===== src/rtl/keypad_pkg.sv =====
// Shared keypad definitions: key codes, position-to-code map, debounce states.
package keypad_pkg;

    localparam logic [4:0] KEY_NONE = 5'h1F;
    localparam logic [4:0] KEY_A    = 5'd10;
    localparam logic [4:0] KEY_B    = 5'd11;
    localparam logic [4:0] KEY_C    = 5'd12;
    localparam logic [4:0] KEY_D    = 5'd13;
    localparam logic [4:0] KEY_STAR = 5'd14;
    localparam logic [4:0] KEY_HASH = 5'd15;

    // Indexed by position p = row*4 + col, row 0 at the top.
    localparam logic [4:0] KEYMAP [16] = '{
        5'd1,     5'd2, 5'd3,     KEY_A,
        5'd4,     5'd5, 5'd6,     KEY_B,
        5'd7,     5'd8, 5'd9,     KEY_C,
        KEY_STAR, 5'd0, KEY_HASH, KEY_D
    };

    typedef enum logic {
        IDLE,
        PRESSED
    } deb_state_e;

endpackage


===== src/rtl/keypad_debounce.sv =====
// Frame-rate debouncer: compares successive frame codes and accepts a code once
// it has been stable for DEBOUNCE_FRAMES frame ends.
module keypad_debounce
    import keypad_pkg::*;
#(
    parameter int unsigned DEBOUNCE_FRAMES = 5
) (
    input  logic       clk,
    input  logic       rst,
    input  logic [4:0] code_i,
    input  logic       frame_end_i,
    output logic [4:0] key_o,
    output logic       pressed_o,
    output logic       event_o
);

    deb_state_e state_q, state_d;
    logic [4:0] prev_q, prev_d;
    logic [3:0] cnt_q, cnt_d;
    logic [4:0] key_q, key_d;
    logic       pressed_q, pressed_d;
    logic       event_q, event_d;
    logic       stable;

    always_ff @(posedge clk or posedge rst) begin
        if (rst) begin
            state_q   <= IDLE;
            prev_q    <= KEY_NONE;
            cnt_q     <= '0;
            key_q     <= KEY_NONE;
            pressed_q <= 1'b0;
            event_q   <= 1'b0;
        end else begin
            state_q   <= state_d;
            prev_q    <= prev_d;
            cnt_q     <= cnt_d;
            key_q     <= key_d;
            pressed_q <= pressed_d;
            event_q   <= event_d;
        end
    end

    always_comb begin
        state_d   = state_q;
        prev_d    = prev_q;
        cnt_d     = cnt_q;
        key_d     = key_q;
        pressed_d = pressed_q;
        event_d   = 1'b0;
        stable    = 1'b0;
        if (frame_end_i) begin
            if (code_i == prev_q) begin
                cnt_d = (cnt_q >= 4'(DEBOUNCE_FRAMES)) ? cnt_q : cnt_q + 4'd1;
            end else begin
                cnt_d  = 4'd1;
                prev_d = code_i;
            end
            // The FSM acts on the count including this frame.
            stable = (cnt_d == 4'(DEBOUNCE_FRAMES));
            case (state_q)
                IDLE: begin
                    if (stable && code_i != KEY_NONE) begin
                        state_d   = PRESSED;
                        key_d     = code_i;
                        pressed_d = 1'b1;
                        event_d   = 1'b1;
                    end
                end
                PRESSED: begin
                    if (stable) begin
                        if (code_i == KEY_NONE) begin
                            state_d   = IDLE;
                            key_d     = KEY_NONE;
                            pressed_d = 1'b0;
                        end else if (code_i != key_q) begin
                            key_d   = code_i;
                            event_d = 1'b1;
                        end
                    end
                end
                default: state_d = IDLE;
            endcase
        end
    end

    assign key_o     = key_q;
    assign pressed_o = pressed_q;
    assign event_o   = event_q;

endmodule


===== src/rtl/keypad_scanner.sv =====
// 4x4 keypad column scanner with synchronized row sampling and frame debouncing.
// Optional KEYPAD_MULTI_REJECT_EN: frames with two or more keys read as "none".
module keypad_scanner
    import keypad_pkg::*;
#(
    parameter int unsigned SCAN_DIV        = 27000,
    parameter int unsigned SETTLE          = 8,
    parameter int unsigned DEBOUNCE_FRAMES = 5
) (
    input  logic       clk,
    input  logic       rst,
    input  logic [3:0] row_n,
    output logic [3:0] col_n,
    output logic [4:0] key,
    output logic       keypad_pressed,
    output logic       key_event
);

    localparam int unsigned DW = (SCAN_DIV > 1) ? $clog2(SCAN_DIV) : 1;

    logic [DW-1:0] dwell_q, dwell_d;
    logic [1:0]    col_q, col_d;
    logic [3:0]    row_s1_q, row_s2_q;
    logic [15:0]   hits_q, hits_d;
    logic          last_dwell;
    logic          sample_now;
    logic          frame_end;
    logic [4:0]    frame_code;
    logic          found;
`ifdef KEYPAD_MULTI_REJECT_EN
    logic [4:0]    n_hits;
`endif

    always_ff @(posedge clk or posedge rst) begin
        if (rst) begin
            dwell_q  <= '0;
            col_q    <= '0;
            row_s1_q <= '1;
            row_s2_q <= '1;
            hits_q   <= '0;
        end else begin
            dwell_q  <= dwell_d;
            col_q    <= col_d;
            row_s1_q <= row_n;
            row_s2_q <= row_s1_q;
            hits_q   <= hits_d;
        end
    end

    always_comb begin
        last_dwell = (dwell_q == DW'(SCAN_DIV - 1));
        sample_now = (dwell_q == DW'(SETTLE + 2));
        frame_end  = last_dwell && (col_q == 2'd3);
        dwell_d    = last_dwell ? '0 : dwell_q + 1'b1;
        col_d      = last_dwell ? col_q + 2'd1 : col_q;
        hits_d     = hits_q;
        // Each column overwrites its own four positions, so no per-frame clear.
        if (sample_now) begin
            for (int unsigned r = 0; r < 4; r++) begin
                hits_d[r*4 + col_q] = ~row_s2_q[r];
            end
        end
    end

    always_comb begin
        frame_code = KEY_NONE;
        found      = 1'b0;
`ifdef KEYPAD_MULTI_REJECT_EN
        n_hits     = '0;
`endif
        for (int unsigned c = 0; c < 4; c++) begin
            for (int unsigned r = 0; r < 4; r++) begin
                if (hits_q[r*4 + c]) begin
`ifdef KEYPAD_MULTI_REJECT_EN
                    n_hits = n_hits + 5'd1;
`endif
                    if (!found) begin
                        found      = 1'b1;
                        frame_code = KEYMAP[r*4 + c];
                    end
                end
            end
        end
`ifdef KEYPAD_MULTI_REJECT_EN
        if (n_hits > 5'd1) begin
            frame_code = KEY_NONE;
        end
`endif
    end

    assign col_n = ~(4'b0001 << col_q);

    keypad_debounce #(
        .DEBOUNCE_FRAMES(DEBOUNCE_FRAMES)
    ) u_debounce (
        .clk        (clk),
        .rst        (rst),
        .code_i     (frame_code),
        .frame_end_i(frame_end),
        .key_o      (key),
        .pressed_o  (keypad_pressed),
        .event_o    (key_event)
    );

endmodule


===== config.mk =====
export PLATFORM = ihp-sg13g2
export DESIGN_NAME = keypad_scanner
export DESIGN_NICKNAME = d
export VERILOG_FILES = /design/src/rtl/keypad_pkg.sv /design/src/rtl/keypad_debounce.sv /design/src/rtl/keypad_scanner.sv
export SDC_FILE = /design/constraint.sdc
export NUM_CORES = 1
export LEC_CHECK = 0
export BUFFER_PORTS_ARGS = -buffer_cell sg13g2_buf_4
export CAP_MARGIN = 20
export CORE_UTILIZATION = 30
export CTS_BUF_LIST = sg13g2_buf_16
export DETAILED_ROUTE_END_ITERATION = 10
export RECOVER_POWER = 50
export SKIP_CTS_REPAIR_TIMING = 1
export SYNTH_ARGS = -nofsm -noshare
export SYNTH_HDL_FRONTEND = slang
export SYNTH_SLANG_ARGS = --single-unit

===== constraint.sdc =====
create_clock -name clk -period 1.76 [get_ports clk]
set_input_delay 0.352 -clock clk [delete_from_list [all_inputs] [get_ports clk]]
set_output_delay 0.352 -clock clk [all_outputs]
set_load 0.005 [all_outputs]

==> metrics, run 1 <==
outcome=finished with violations; failing checks=fanout limit; first-pass GRT wire length=around 13,000 um; critical path required time=between 1.5 and 2 ns; share of cells above drive strength 1=8.434%; Root Buffer=buf_16; Setup CP Type=reg2reg; xor and xnor area share after synthesis=under 10%; peak supply drop=8.196 mV; total CTS buffers=17; Cell Rows=33; worst hold path class=reg2reg; Yosys top cell area share=between 50% and 60%; Rel. slew slack=between 80 and 90%; Total Neg Setup Slack=0 ns; GP Congestion=0.4543; H-tree levels=4; mux contribution to synthesized area=approximately 5.7%; initial antenna violation count=0; Metal2 usage=roughly 11%; #FFs+latches synth=just under 60; Die W=between 150 and 200 um; CTS tree=done; Cell variety after synth=29; maximum buffer depth of the clock tree=2; register area share after synthesis=a little under three fifths; Fmax achieved=~600 MHz; antenna-violating nets left=0; antenna fix cells=0; Worst Setup End Kind=flip-flop; final period utilization=approximately 95%; largest net degree at the start of global routing=17; Most Crowded Layer GR=Metal2; Total GRT Usage=around 4.3%; Die Span Y=between 150 and 200 um; core area=between 0.015 and 0.02 mm^2; LEAKAGE=658.9 nW; Metal4 usage=0%; commonest non-fill, non-tap cell in the layout=dfrbpq_1; Syn Area/Cell=18.21 um^2; vias in the first global route=2,048; die area=between 0.02 and 0.03 mm^2; Layout Utilization=between 30% and 40%; Max Cap Viol=0; n_taps=0; routed vias/inst=approximately 6.1; top cell type by total area after synthesis=dfrbpq_1; nets@finish=between 300 and 400; Post-Syn Nets=about 280; via count=slightly above 2,000; Compound-Gate Fraction of Synth Area=6.558%; Max Slew Vio Count=0; CTS clock-pin slew for the worst setup and hold paths=0.02 ns; CP arrival=approximately 1.8 ns; Mapped Cells=278; Layout area overhead=22.72%; Metal3 usage=6.395%; Placed Instance Area=0.005391 mm^2; Initial Util=between 30% and 40%; Critical Path Start Type=flip-flop; WL/cell=around 23 um; detailed-route wire length=about 7700 um; clk_skew=0.005294 ns; CTS Sinks=58; Slew @ Worst Pin=0.2941 ns; Total Power=3.740 mW; register area=around 0.0028 mm^2; number of remaining DRC errors=0; CP max FO=6; post-layout min period=approximately 1.7 ns; PwrDens=602.0 mW/mm^2; number of DRC markers in iteration 0=roughly 120; max-fanout violation count=1; Simple-Gate Fraction of Synth Area=about 22%; fillcell total=approximately 1,000; first-pass iteration count of the detailed router=4; fin area=just over 0.006 mm^2; top post-synthesis cells by area=dfrbpq_1, mux2_1, nor2_1, o21ai_1, xnor2_1; multi-input logic area=between 0.002 and 0.0025 mm^2; most frequent cells in the layout=dfrbpq_1, inv_1, nor2_1; port bufs=16; final setup violation count=0; clock latency on the worst-skew pair=0.21 ns; GR Overflow Total=0; total I/O pin count=17; largest family of logic cells by synthesized area=simple AND/OR/NAND/NOR gates; Yosys warnings=1; hpwl dp=approximately 5800 um; final hold vios=0; mapped cell area=roughly 0.0051 mm^2
==> power by group <==
group	switching (mW)	internal, mW
Sequential	0.00763	1.78
Combinational	0.0349	0.0207
Clock	0.495	1.40
Total	0.538	3.20
==> worst max-delay path, stage by stage, from the launching register on <==
cell	delay [ns]
dfrbpq_1	0.22
nor4_2	0.23
nand2_1	0.14
nand3_1	0.07
nand4_1	0.18
or4_1	0.31
nor3_2	0.14
buf_2	0.12
mux2_1	0.15
==> stage by stage <==
stage,hold WS (ns),worst slack (ns),std cells
final,0.1904,0.08821,332
after global routing,0.1921,-0.01027,332
after CTS,0.1905,0.05591,330
after detailed placement,0.1842,0.07038,307
after global placement,0.1845,0.08604,307
after floorplan,0.1836,0.1831,278
==> registers in the layout, summed over array words and instances, names as in the netlist <==
name / cells
col_q: 2
dwell_q: 15
hits_q: 16
row_s1_q: 4
row_s2_q: 4
u_debounce.cnt_q: 4
u_debounce.event_o: 1
u_debounce.key_o: 5
u_debounce.pressed_o: 1
u_debounce.prev_q: 5
u_debounce.state_q: 1
==> Yosys cell counts <==
cell type / count
dfrbpq_1: 58
nor2_1: 30
inv_1: 27
nand2_1: 18
o21ai_1: 18
mux2_1: 16
nor3_1: 11
xnor2_1: 11
nand3_1: 10
xor2_1: 10
nand2b_1: 8
or2_1: 8
a21oi_1: 7
nand4_1: 7
a221oi_1: 4
nor2b_1: 4
nor4_1: 4
nor4_2: 4
and2_1: 3
and3_1: 3
buf_1: 3
or3_1: 3
a21o_1: 2
a22oi_1: 2
nand3b_1: 2
or4_1: 2
and4_1: 1
buf_2: 1
nor3_2: 1
==> path summary, 6_finish.rpt <==
kind	start	endpoint	slack, ns	depth (start not counted)
setup / recovery	hits_q[8]	u_debounce.key_o[1]	0.09	8
hold / removal	row_s1_q[0]	row_s2_q[0]	0.19	0
setup reg to reg	hits_q[8]	u_debounce.key_o[1]	0.09	8
hold reg to reg	row_s1_q[0]	row_s2_q[0]	0.19	0
max in group asynchronous	rst	row_s2_q[3]	0.62	4
min in group asynchronous	rst	u_debounce.cnt_q[1]	0.64	2
==> cell families (layout without fill, tap and decap cells) <==
group,count (synthesis),in the layout
AOI/OAI and AO/OA,33,33
xor gates and xnor gates,21,21
buffers and inverters,31,85
DFF,58,58
muxes,16,16
and+or+nand+nor,119,119
==> cell type report <==
class                      instances  share of cell area, %
clock buffer                      17                  12.41
clock inverter                     6                 0.5257
timing repair buffer              35                  5.987
multi-input combinational        189                  32.97
inverter                          27                  2.366
sequential                        58                  45.74
==> routing by layer <==
metal   vias up  wire length (um)
Metal4        0               115
Metal1     1105                 -
Metal3       19              3237
Metal5        -                 0
Metal2      910              4369
No activity file was read; power rests on OpenSTA's default activity.
==> run 2, diff against run 1 <==
--- a/config.mk
+++ b/config.mk
@@ -10,6 +10,7 @@
 export CORE_UTILIZATION = 30
 export CTS_BUF_LIST = sg13g2_buf_16
 export DETAILED_ROUTE_END_ITERATION = 10
+export MAX_ROUTING_LAYER = Metal4
 export RECOVER_POWER = 50
 export SKIP_CTS_REPAIR_TIMING = 1
 export SYNTH_ARGS = -nofsm -noshare
==> constraint.sdc (replaced) <==
create_clock -name clk -period 1.76 [get_ports clk]
set_input_delay 0.176 -clock clk [delete_from_list [all_inputs] [get_ports clk]]
set_output_delay 0.176 -clock clk [all_outputs]
set_load 0.005 [all_outputs]
==> metrics, run 2 (synthesized netlist as in run 1, its figures left out) <==
hpwl dp=5831 um (+1.1%); Worst Hold Launch=row_s1_q[3]; maximum buffer depth of the clock tree=2 (unchanged); Cells after DPL=305 (-0.65%); largest net degree at the start of global routing=17 (unchanged); worst hold slack=0.1902 ns (-0.0001720 ns); CTS clock-pin slew for the worst setup and hold paths=0.02 ns (about the same); total I/O pin count=17 (unchanged); Die Span Y=164.9 um (unchanged); CTS Sinks=58 (unchanged); GR Overflow Total=0 (unchanged); Total Neg Setup Slack=0 ns (unchanged); Metal4 usage=0% (unchanged); max-fanout violation count=1 (unchanged); non-filler cells, final=330 (-0.60%); Max Cap Viol=0 (unchanged); CTS tree=done; Cell Rows=33 (unchanged); Metal2 usage=10.74% (-0.39 points); peak supply drop=13.47 mV (+64%); clk_skew=0.008967 ns (+0.003674 ns); Initial Util=31.31% (unchanged); Die W=164.9 um (unchanged); H-tree levels=4 (unchanged); n_taps=0 (unchanged); die area=0.02719 mm^2 (unchanged); nets@finish=332 (-0.60%); first-pass iteration count of the detailed router=4 (unchanged); Max Slew Vio Count=0 (unchanged); Setup CP Type=reg2reg; reg2reg path depth=8 (unchanged); port bufs=16 (unchanged); number of DRC markers in iteration 0=116 (unchanged); WHS Endpoint=row_s2_q[3]; antenna-violating nets left=0 (unchanged); LEAKAGE=661.9 nW (+0.46%); number of remaining DRC errors=0 (unchanged); antenna fix cells=0 (unchanged); Total GRT Usage=5.998% (+1.7 points); most frequent cells in the layout=dfrbpq_1, inv_1, nor2_1; total CTS buffers=17 (unchanged); routed vias/inst=6.282 (+2.5%); core area=0.01617 mm^2 (unchanged); Metal3 usage=6.970% (+0.58 points); WL/cell=23.67 um (+1.8%); multi-input logic area=0.002059 mm^2 (+0.53%); Rel. slew slack=88.16% (-0.12 points); outcome=finished with violations; clock latency on the worst-skew pair=0.21 ns (about the same); Most Crowded Layer GR=Metal2; hold depth=0 (unchanged); number of flip-flops in the largest register=16 (unchanged); Layout Utilization=38.40% (about the same); vias in the first global route=2,203 (+7.6%); biggest regs=hits_q x16, dwell_q x15; CP max FO=6 (unchanged); post-layout min period=1.681 ns (+0.008907 ns); Worst Setup End Kind=flip-flop; detailed-route wire length=7812 um (+1.2%); worst hold path class=reg2reg; failing checks=fanout limit; Placed Instance Area=0.005372 mm^2 (-0.34%); fin area=0.006207 mm^2 (about the same); Fmax achieved=595.0 MHz (-0.53%); Total Power=3.741 mW (about the same); final worst slack=0.07930 ns (-0.008907 ns); Slew @ Worst Pin=0.2970 ns (+0.002889 ns); unrepaired setup endpoints after global routing=yes; first-pass GRT wire length=13,280 um (+4.2%); Critical Path Start Type=flip-flop; via count=2,073 (+1.9%); Reg2Reg Setup Slack=0.08 ns (about the same); register area=0.002841 mm^2 (unchanged); final period utilization=95.49% (+0.51 points); final setup violation count=0 (unchanged); Layout area overhead=22.62% (about the same); Root Buffer=buf_16; CP arrival=1.78 ns (+0.02 ns); PwrDens=602.8 mW/mm^2 (+0.13%); Largest Register=hits_q; commonest non-fill, non-tap cell in the layout=dfrbpq_1; RR Endpoint=u_debounce.key_o[3]; fillcell total=989 (-1.5%); initial antenna violation count=0 (unchanged); worst slack, placed=0.07084 ns (+0.0004626 ns); GP Congestion=0.5575 (+23%); worst r2r src=hits_q[13]; final hold vios=0 (unchanged); critical path required time=1.85 ns (about the same); share of cells above drive strength 1=8.485% (+0.051 points)
run 2: per-layer routing:
layer	share of wire, %	wire [um]	up-vias
Metal1	-	-	1099
Metal2	56	4337	957
Metal3	44	3402	17
Metal4	0.92	72	0
Metal5	0	0	-
run 2: how the worst max path moves through the flow:
| stage | slack, ns | end | from |
|---|---|---|---|
| floorplan | 0.19 | u_debounce.key_o[3] | hits_q[13] |
| global placement | 0.1 | u_debounce.key_o[3] | hits_q[9] |
| detailed placement | 0.07 | u_debounce.key_o[3] | hits_q[13] |
| CTS | 0.06 | u_debounce.key_o[3] | dwell_q[12] |
| global route | -0.02 | u_debounce.key_o[3] | hits_q[13] |
| finish | 0.08 | u_debounce.key_o[3] | hits_q[13] |
run 2: layout make-up:
| class | count | area share [%] |
|---|---|---|
| clock buffer | 17 | 12.42 |
| clock inverter | 6 | 0.5262 |
| inverter | 27 | 2.368 |
| timing repair buffer | 33 | 5.729 |
| multi-input combinational | 189 | 33.18 |
| sequential | 58 | 45.78 |
run 2: power by group:
group          internal [mW]  total, mW  switching, mW
Sequential              1.78       1.79        0.00805
Clock                   1.40       1.90          0.496
Combinational         0.0200     0.0556         0.0355
run 2: critical path: stages (launching register included):
cell,delay [ns]
dfrbpq_1,0.22
or3_1,0.17
a221oi_1,0.23
xor2_1,0.17
nand3_1,0.14
or4_1,0.24
nor3_2,0.17
o21ai_1,0.09
mux2_1,0.14
==> run 3, diff against run 2 <==
==> constraint.sdc (replaced) <==
create_clock -name clk -period 1.6 [get_ports clk]
set_input_delay 0.16 -clock clk [delete_from_list [all_inputs] [get_ports clk]]
set_output_delay 0.16 -clock clk [all_outputs]
set_load 0.005 [all_outputs]
==> metrics, run 3 (synthesized netlist as in run 1, its figures left out) <==
antenna fix cells=0 (unchanged); CTS clock-pin slew for the worst setup and hold paths=0.02 ns (about the same); initial antenna violation count=0 (unchanged); Total GRT Usage=6.152% (+0.15 points); Critical Path Start Type=flip-flop; max-fanout violation count=1 (unchanged); clk_skew=0.005782 ns (-0.003186 ns); final worst slack=-0.02054 ns (-0.09984 ns); failing checks=fanout limit, setup timing; worst r2r src=hits_q[6]; biggest regs=hits_q x16, dwell_q x15; Setup CP Type=reg2reg; final setup violation count=1 (+1); port bufs=16 (unchanged); worst slack, placed=0.01708 ns (-0.05376 ns); H-tree levels=4 (unchanged); Cells after DPL=327 (+7.2%); Sw Pwr=0.5893 mW (+9.1%); Placed Instance Area=0.005539 mm^2 (+3.1%); clock latency on the worst-skew pair=0.21 ns (about the same); GR Overflow Total=0 (unchanged); non-filler cells, final=355 (+7.6%); Largest Register=hits_q; RR Endpoint=u_debounce.key_o[0]; WL/cell=22.56 um (-4.7%); CP most frequent cell=buf_1; detailed-route wire length=8010 um (+2.5%); vias in the first global route=2,249 (+2.1%); CP delay by family, top=simple AND/OR/NAND/NOR gates; final period utilization=101.3% (+5.8 points); number of DRC markers in iteration 0=82 (-29%); via count=2,158 (+4.1%); CP max FO=5 (-1); Comb pwr share=1.6% (about the same); Net Sw Frac=14.32% (-0.11 points); Reg power frac=47.9% (about the same); total I/O pin count=17 (unchanged); Die Span Y=164.9 um (unchanged); Die W=164.9 um (unchanged); total CTS buffers=17 (unchanged); hpwl dp=6027 um (+3.4%); internal power=3.525 mW (+10%); Max Slew Vio Count=0 (unchanged); fillcell total=975 (-1.4%); final hold vios=0 (unchanged); Total Neg Setup Slack=-0.02054 ns (-0.02054 ns); Worst path depth=10 (+2); Worst Setup EP=u_debounce.key_o[0]; share of cells above drive strength 1=12.68% (+4.2 points); largest net degree at the start of global routing=17 (unchanged); Rel. slew slack=88.52% (+0.36 points); Fmax achieved=617.1 MHz (+3.7%); Total Power=4.115 mW (+10%); nets@finish=357 (+7.5%); CP arrival=1.71 ns (-0.07 ns); most frequent cells in the layout=dfrbpq_1, buf_1, inv_1; number of remaining DRC errors=0 (unchanged); fin area=0.006423 mm^2 (+3.5%); Bufs and invs on worst path=2 (+2); CTS tree=done; clock share of power=50.5% (-0.2 points); n_taps=0 (unchanged); critical path required time=1.69 ns (-0.16 ns); post-layout min period=1.621 ns (-0.06016 ns); commonest non-fill, non-tap cell in the layout=dfrbpq_1; outcome=finished with violations; reg2reg path depth=10 (+2); worst hold slack=0.1787 ns (-0.01155 ns); Layout area overhead=26.88%; number of flip-flops in the largest register=16 (unchanged); unrepaired setup endpoints after global routing=yes; routed vias/inst=6.079 (-3.2%); Cell Rows=33 (unchanged); core area=0.01617 mm^2 (unchanged); Initial Util=31.31% (unchanged); Root Buffer=buf_16; worst path cell trace=or3_1, a221oi_1, xor2_1, nand3_1, or4_1, nor3_2, buf_1, buf_1, nor2_2, a21oi_2; GP Congestion=0.5582 (+0.13%); Slew @ Worst Pin=0.2879 ns (-0.009029 ns); maximum buffer depth of the clock tree=2 (unchanged); peak supply drop=7.188 mV (-47%); slowest stage delay, CP=0.21 ns (-0.03 ns); first-pass iteration count of the detailed router=4 (unchanged); PwrDens=640.7 mW/mm^2 (+6.3%); antenna-violating nets left=0 (unchanged); LEAKAGE=652.9 nW (-1.4%); Crit. Startpoint=hits_q[6]; first-pass GRT wire length=13,440 um (+1.3%); Max Cap Viol=0 (unchanged); slowest CP cell=dfrbpq_1; CTS Sinks=58 (unchanged); Layout Utilization=39.73% (+1.3 points); Reg2Reg Setup Slack=-0.02 ns (-0.10 ns); die area=0.02719 mm^2 (unchanged); Worst Setup End Kind=flip-flop; worst hold path class=in2reg
run 3: cell count changes in the layout (fill, tap and decap cells not counted), moves of 2 or more:
cell	delta
buf_1	+23
buf_4	+5
dfrbpq_1	-5
dfrbpq_2	+5
dlygate4sd2_1	-5
nor2_1	-3
nor2_2	+3
buf_2	+2
run 3: worst min path at each step:
stage / slack (ns) / cells after the start / from / endpoint
final: 0.18 / 2 / row_n[3] / row_s1_q[3]
after global routing: 0.16 / 2 / row_n[0] / row_s1_q[0]
after CTS: 0.06 / 2 / row_n[0] / row_s1_q[0]
after detailed placement: 0.18 / 0 / row_s1_q[3] / row_s2_q[3]
after global placement: 0.18 / 0 / row_s1_q[1] / row_s2_q[1]
after floorplan: 0.18 / 0 / row_s1_q[0] / row_s2_q[0]
run 3: area by class of cell:
type | count | area, um^2 | share of cell area, %
clock inverter | 6 | 32.66 | 0.5085
sequential | 58 | 2850 | 44.38
inverter | 27 | 147.0 | 2.288
multi-input combinational | 189 | 2081 | 32.40
clock buffer | 17 | 771.1 | 12.01
timing repair buffer | 58 | 540.7 | 8.418
run 3: power by group through the flow:
stage	logic, mW	registers, mW	clock network [mW]
floorplan	0.0392	1.98	0
global placement	0.0655	1.98	0
detailed placement	0.0663	1.98	0
CTS	0.0673	1.97	2.11
global route	0.0746	1.97	2.18
finish	0.0660	1.97	2.08
run 3: layer usage:
metal | GRT usage, % | wire length [um] | vias up
Metal3 | 6.565 | 3343 | 35
Metal4 | 0 | 110 | 0
Metal1 | - | - | 1146
Metal2 | 11.77 | 4556 | 977
Metal5 | - | 0 | -
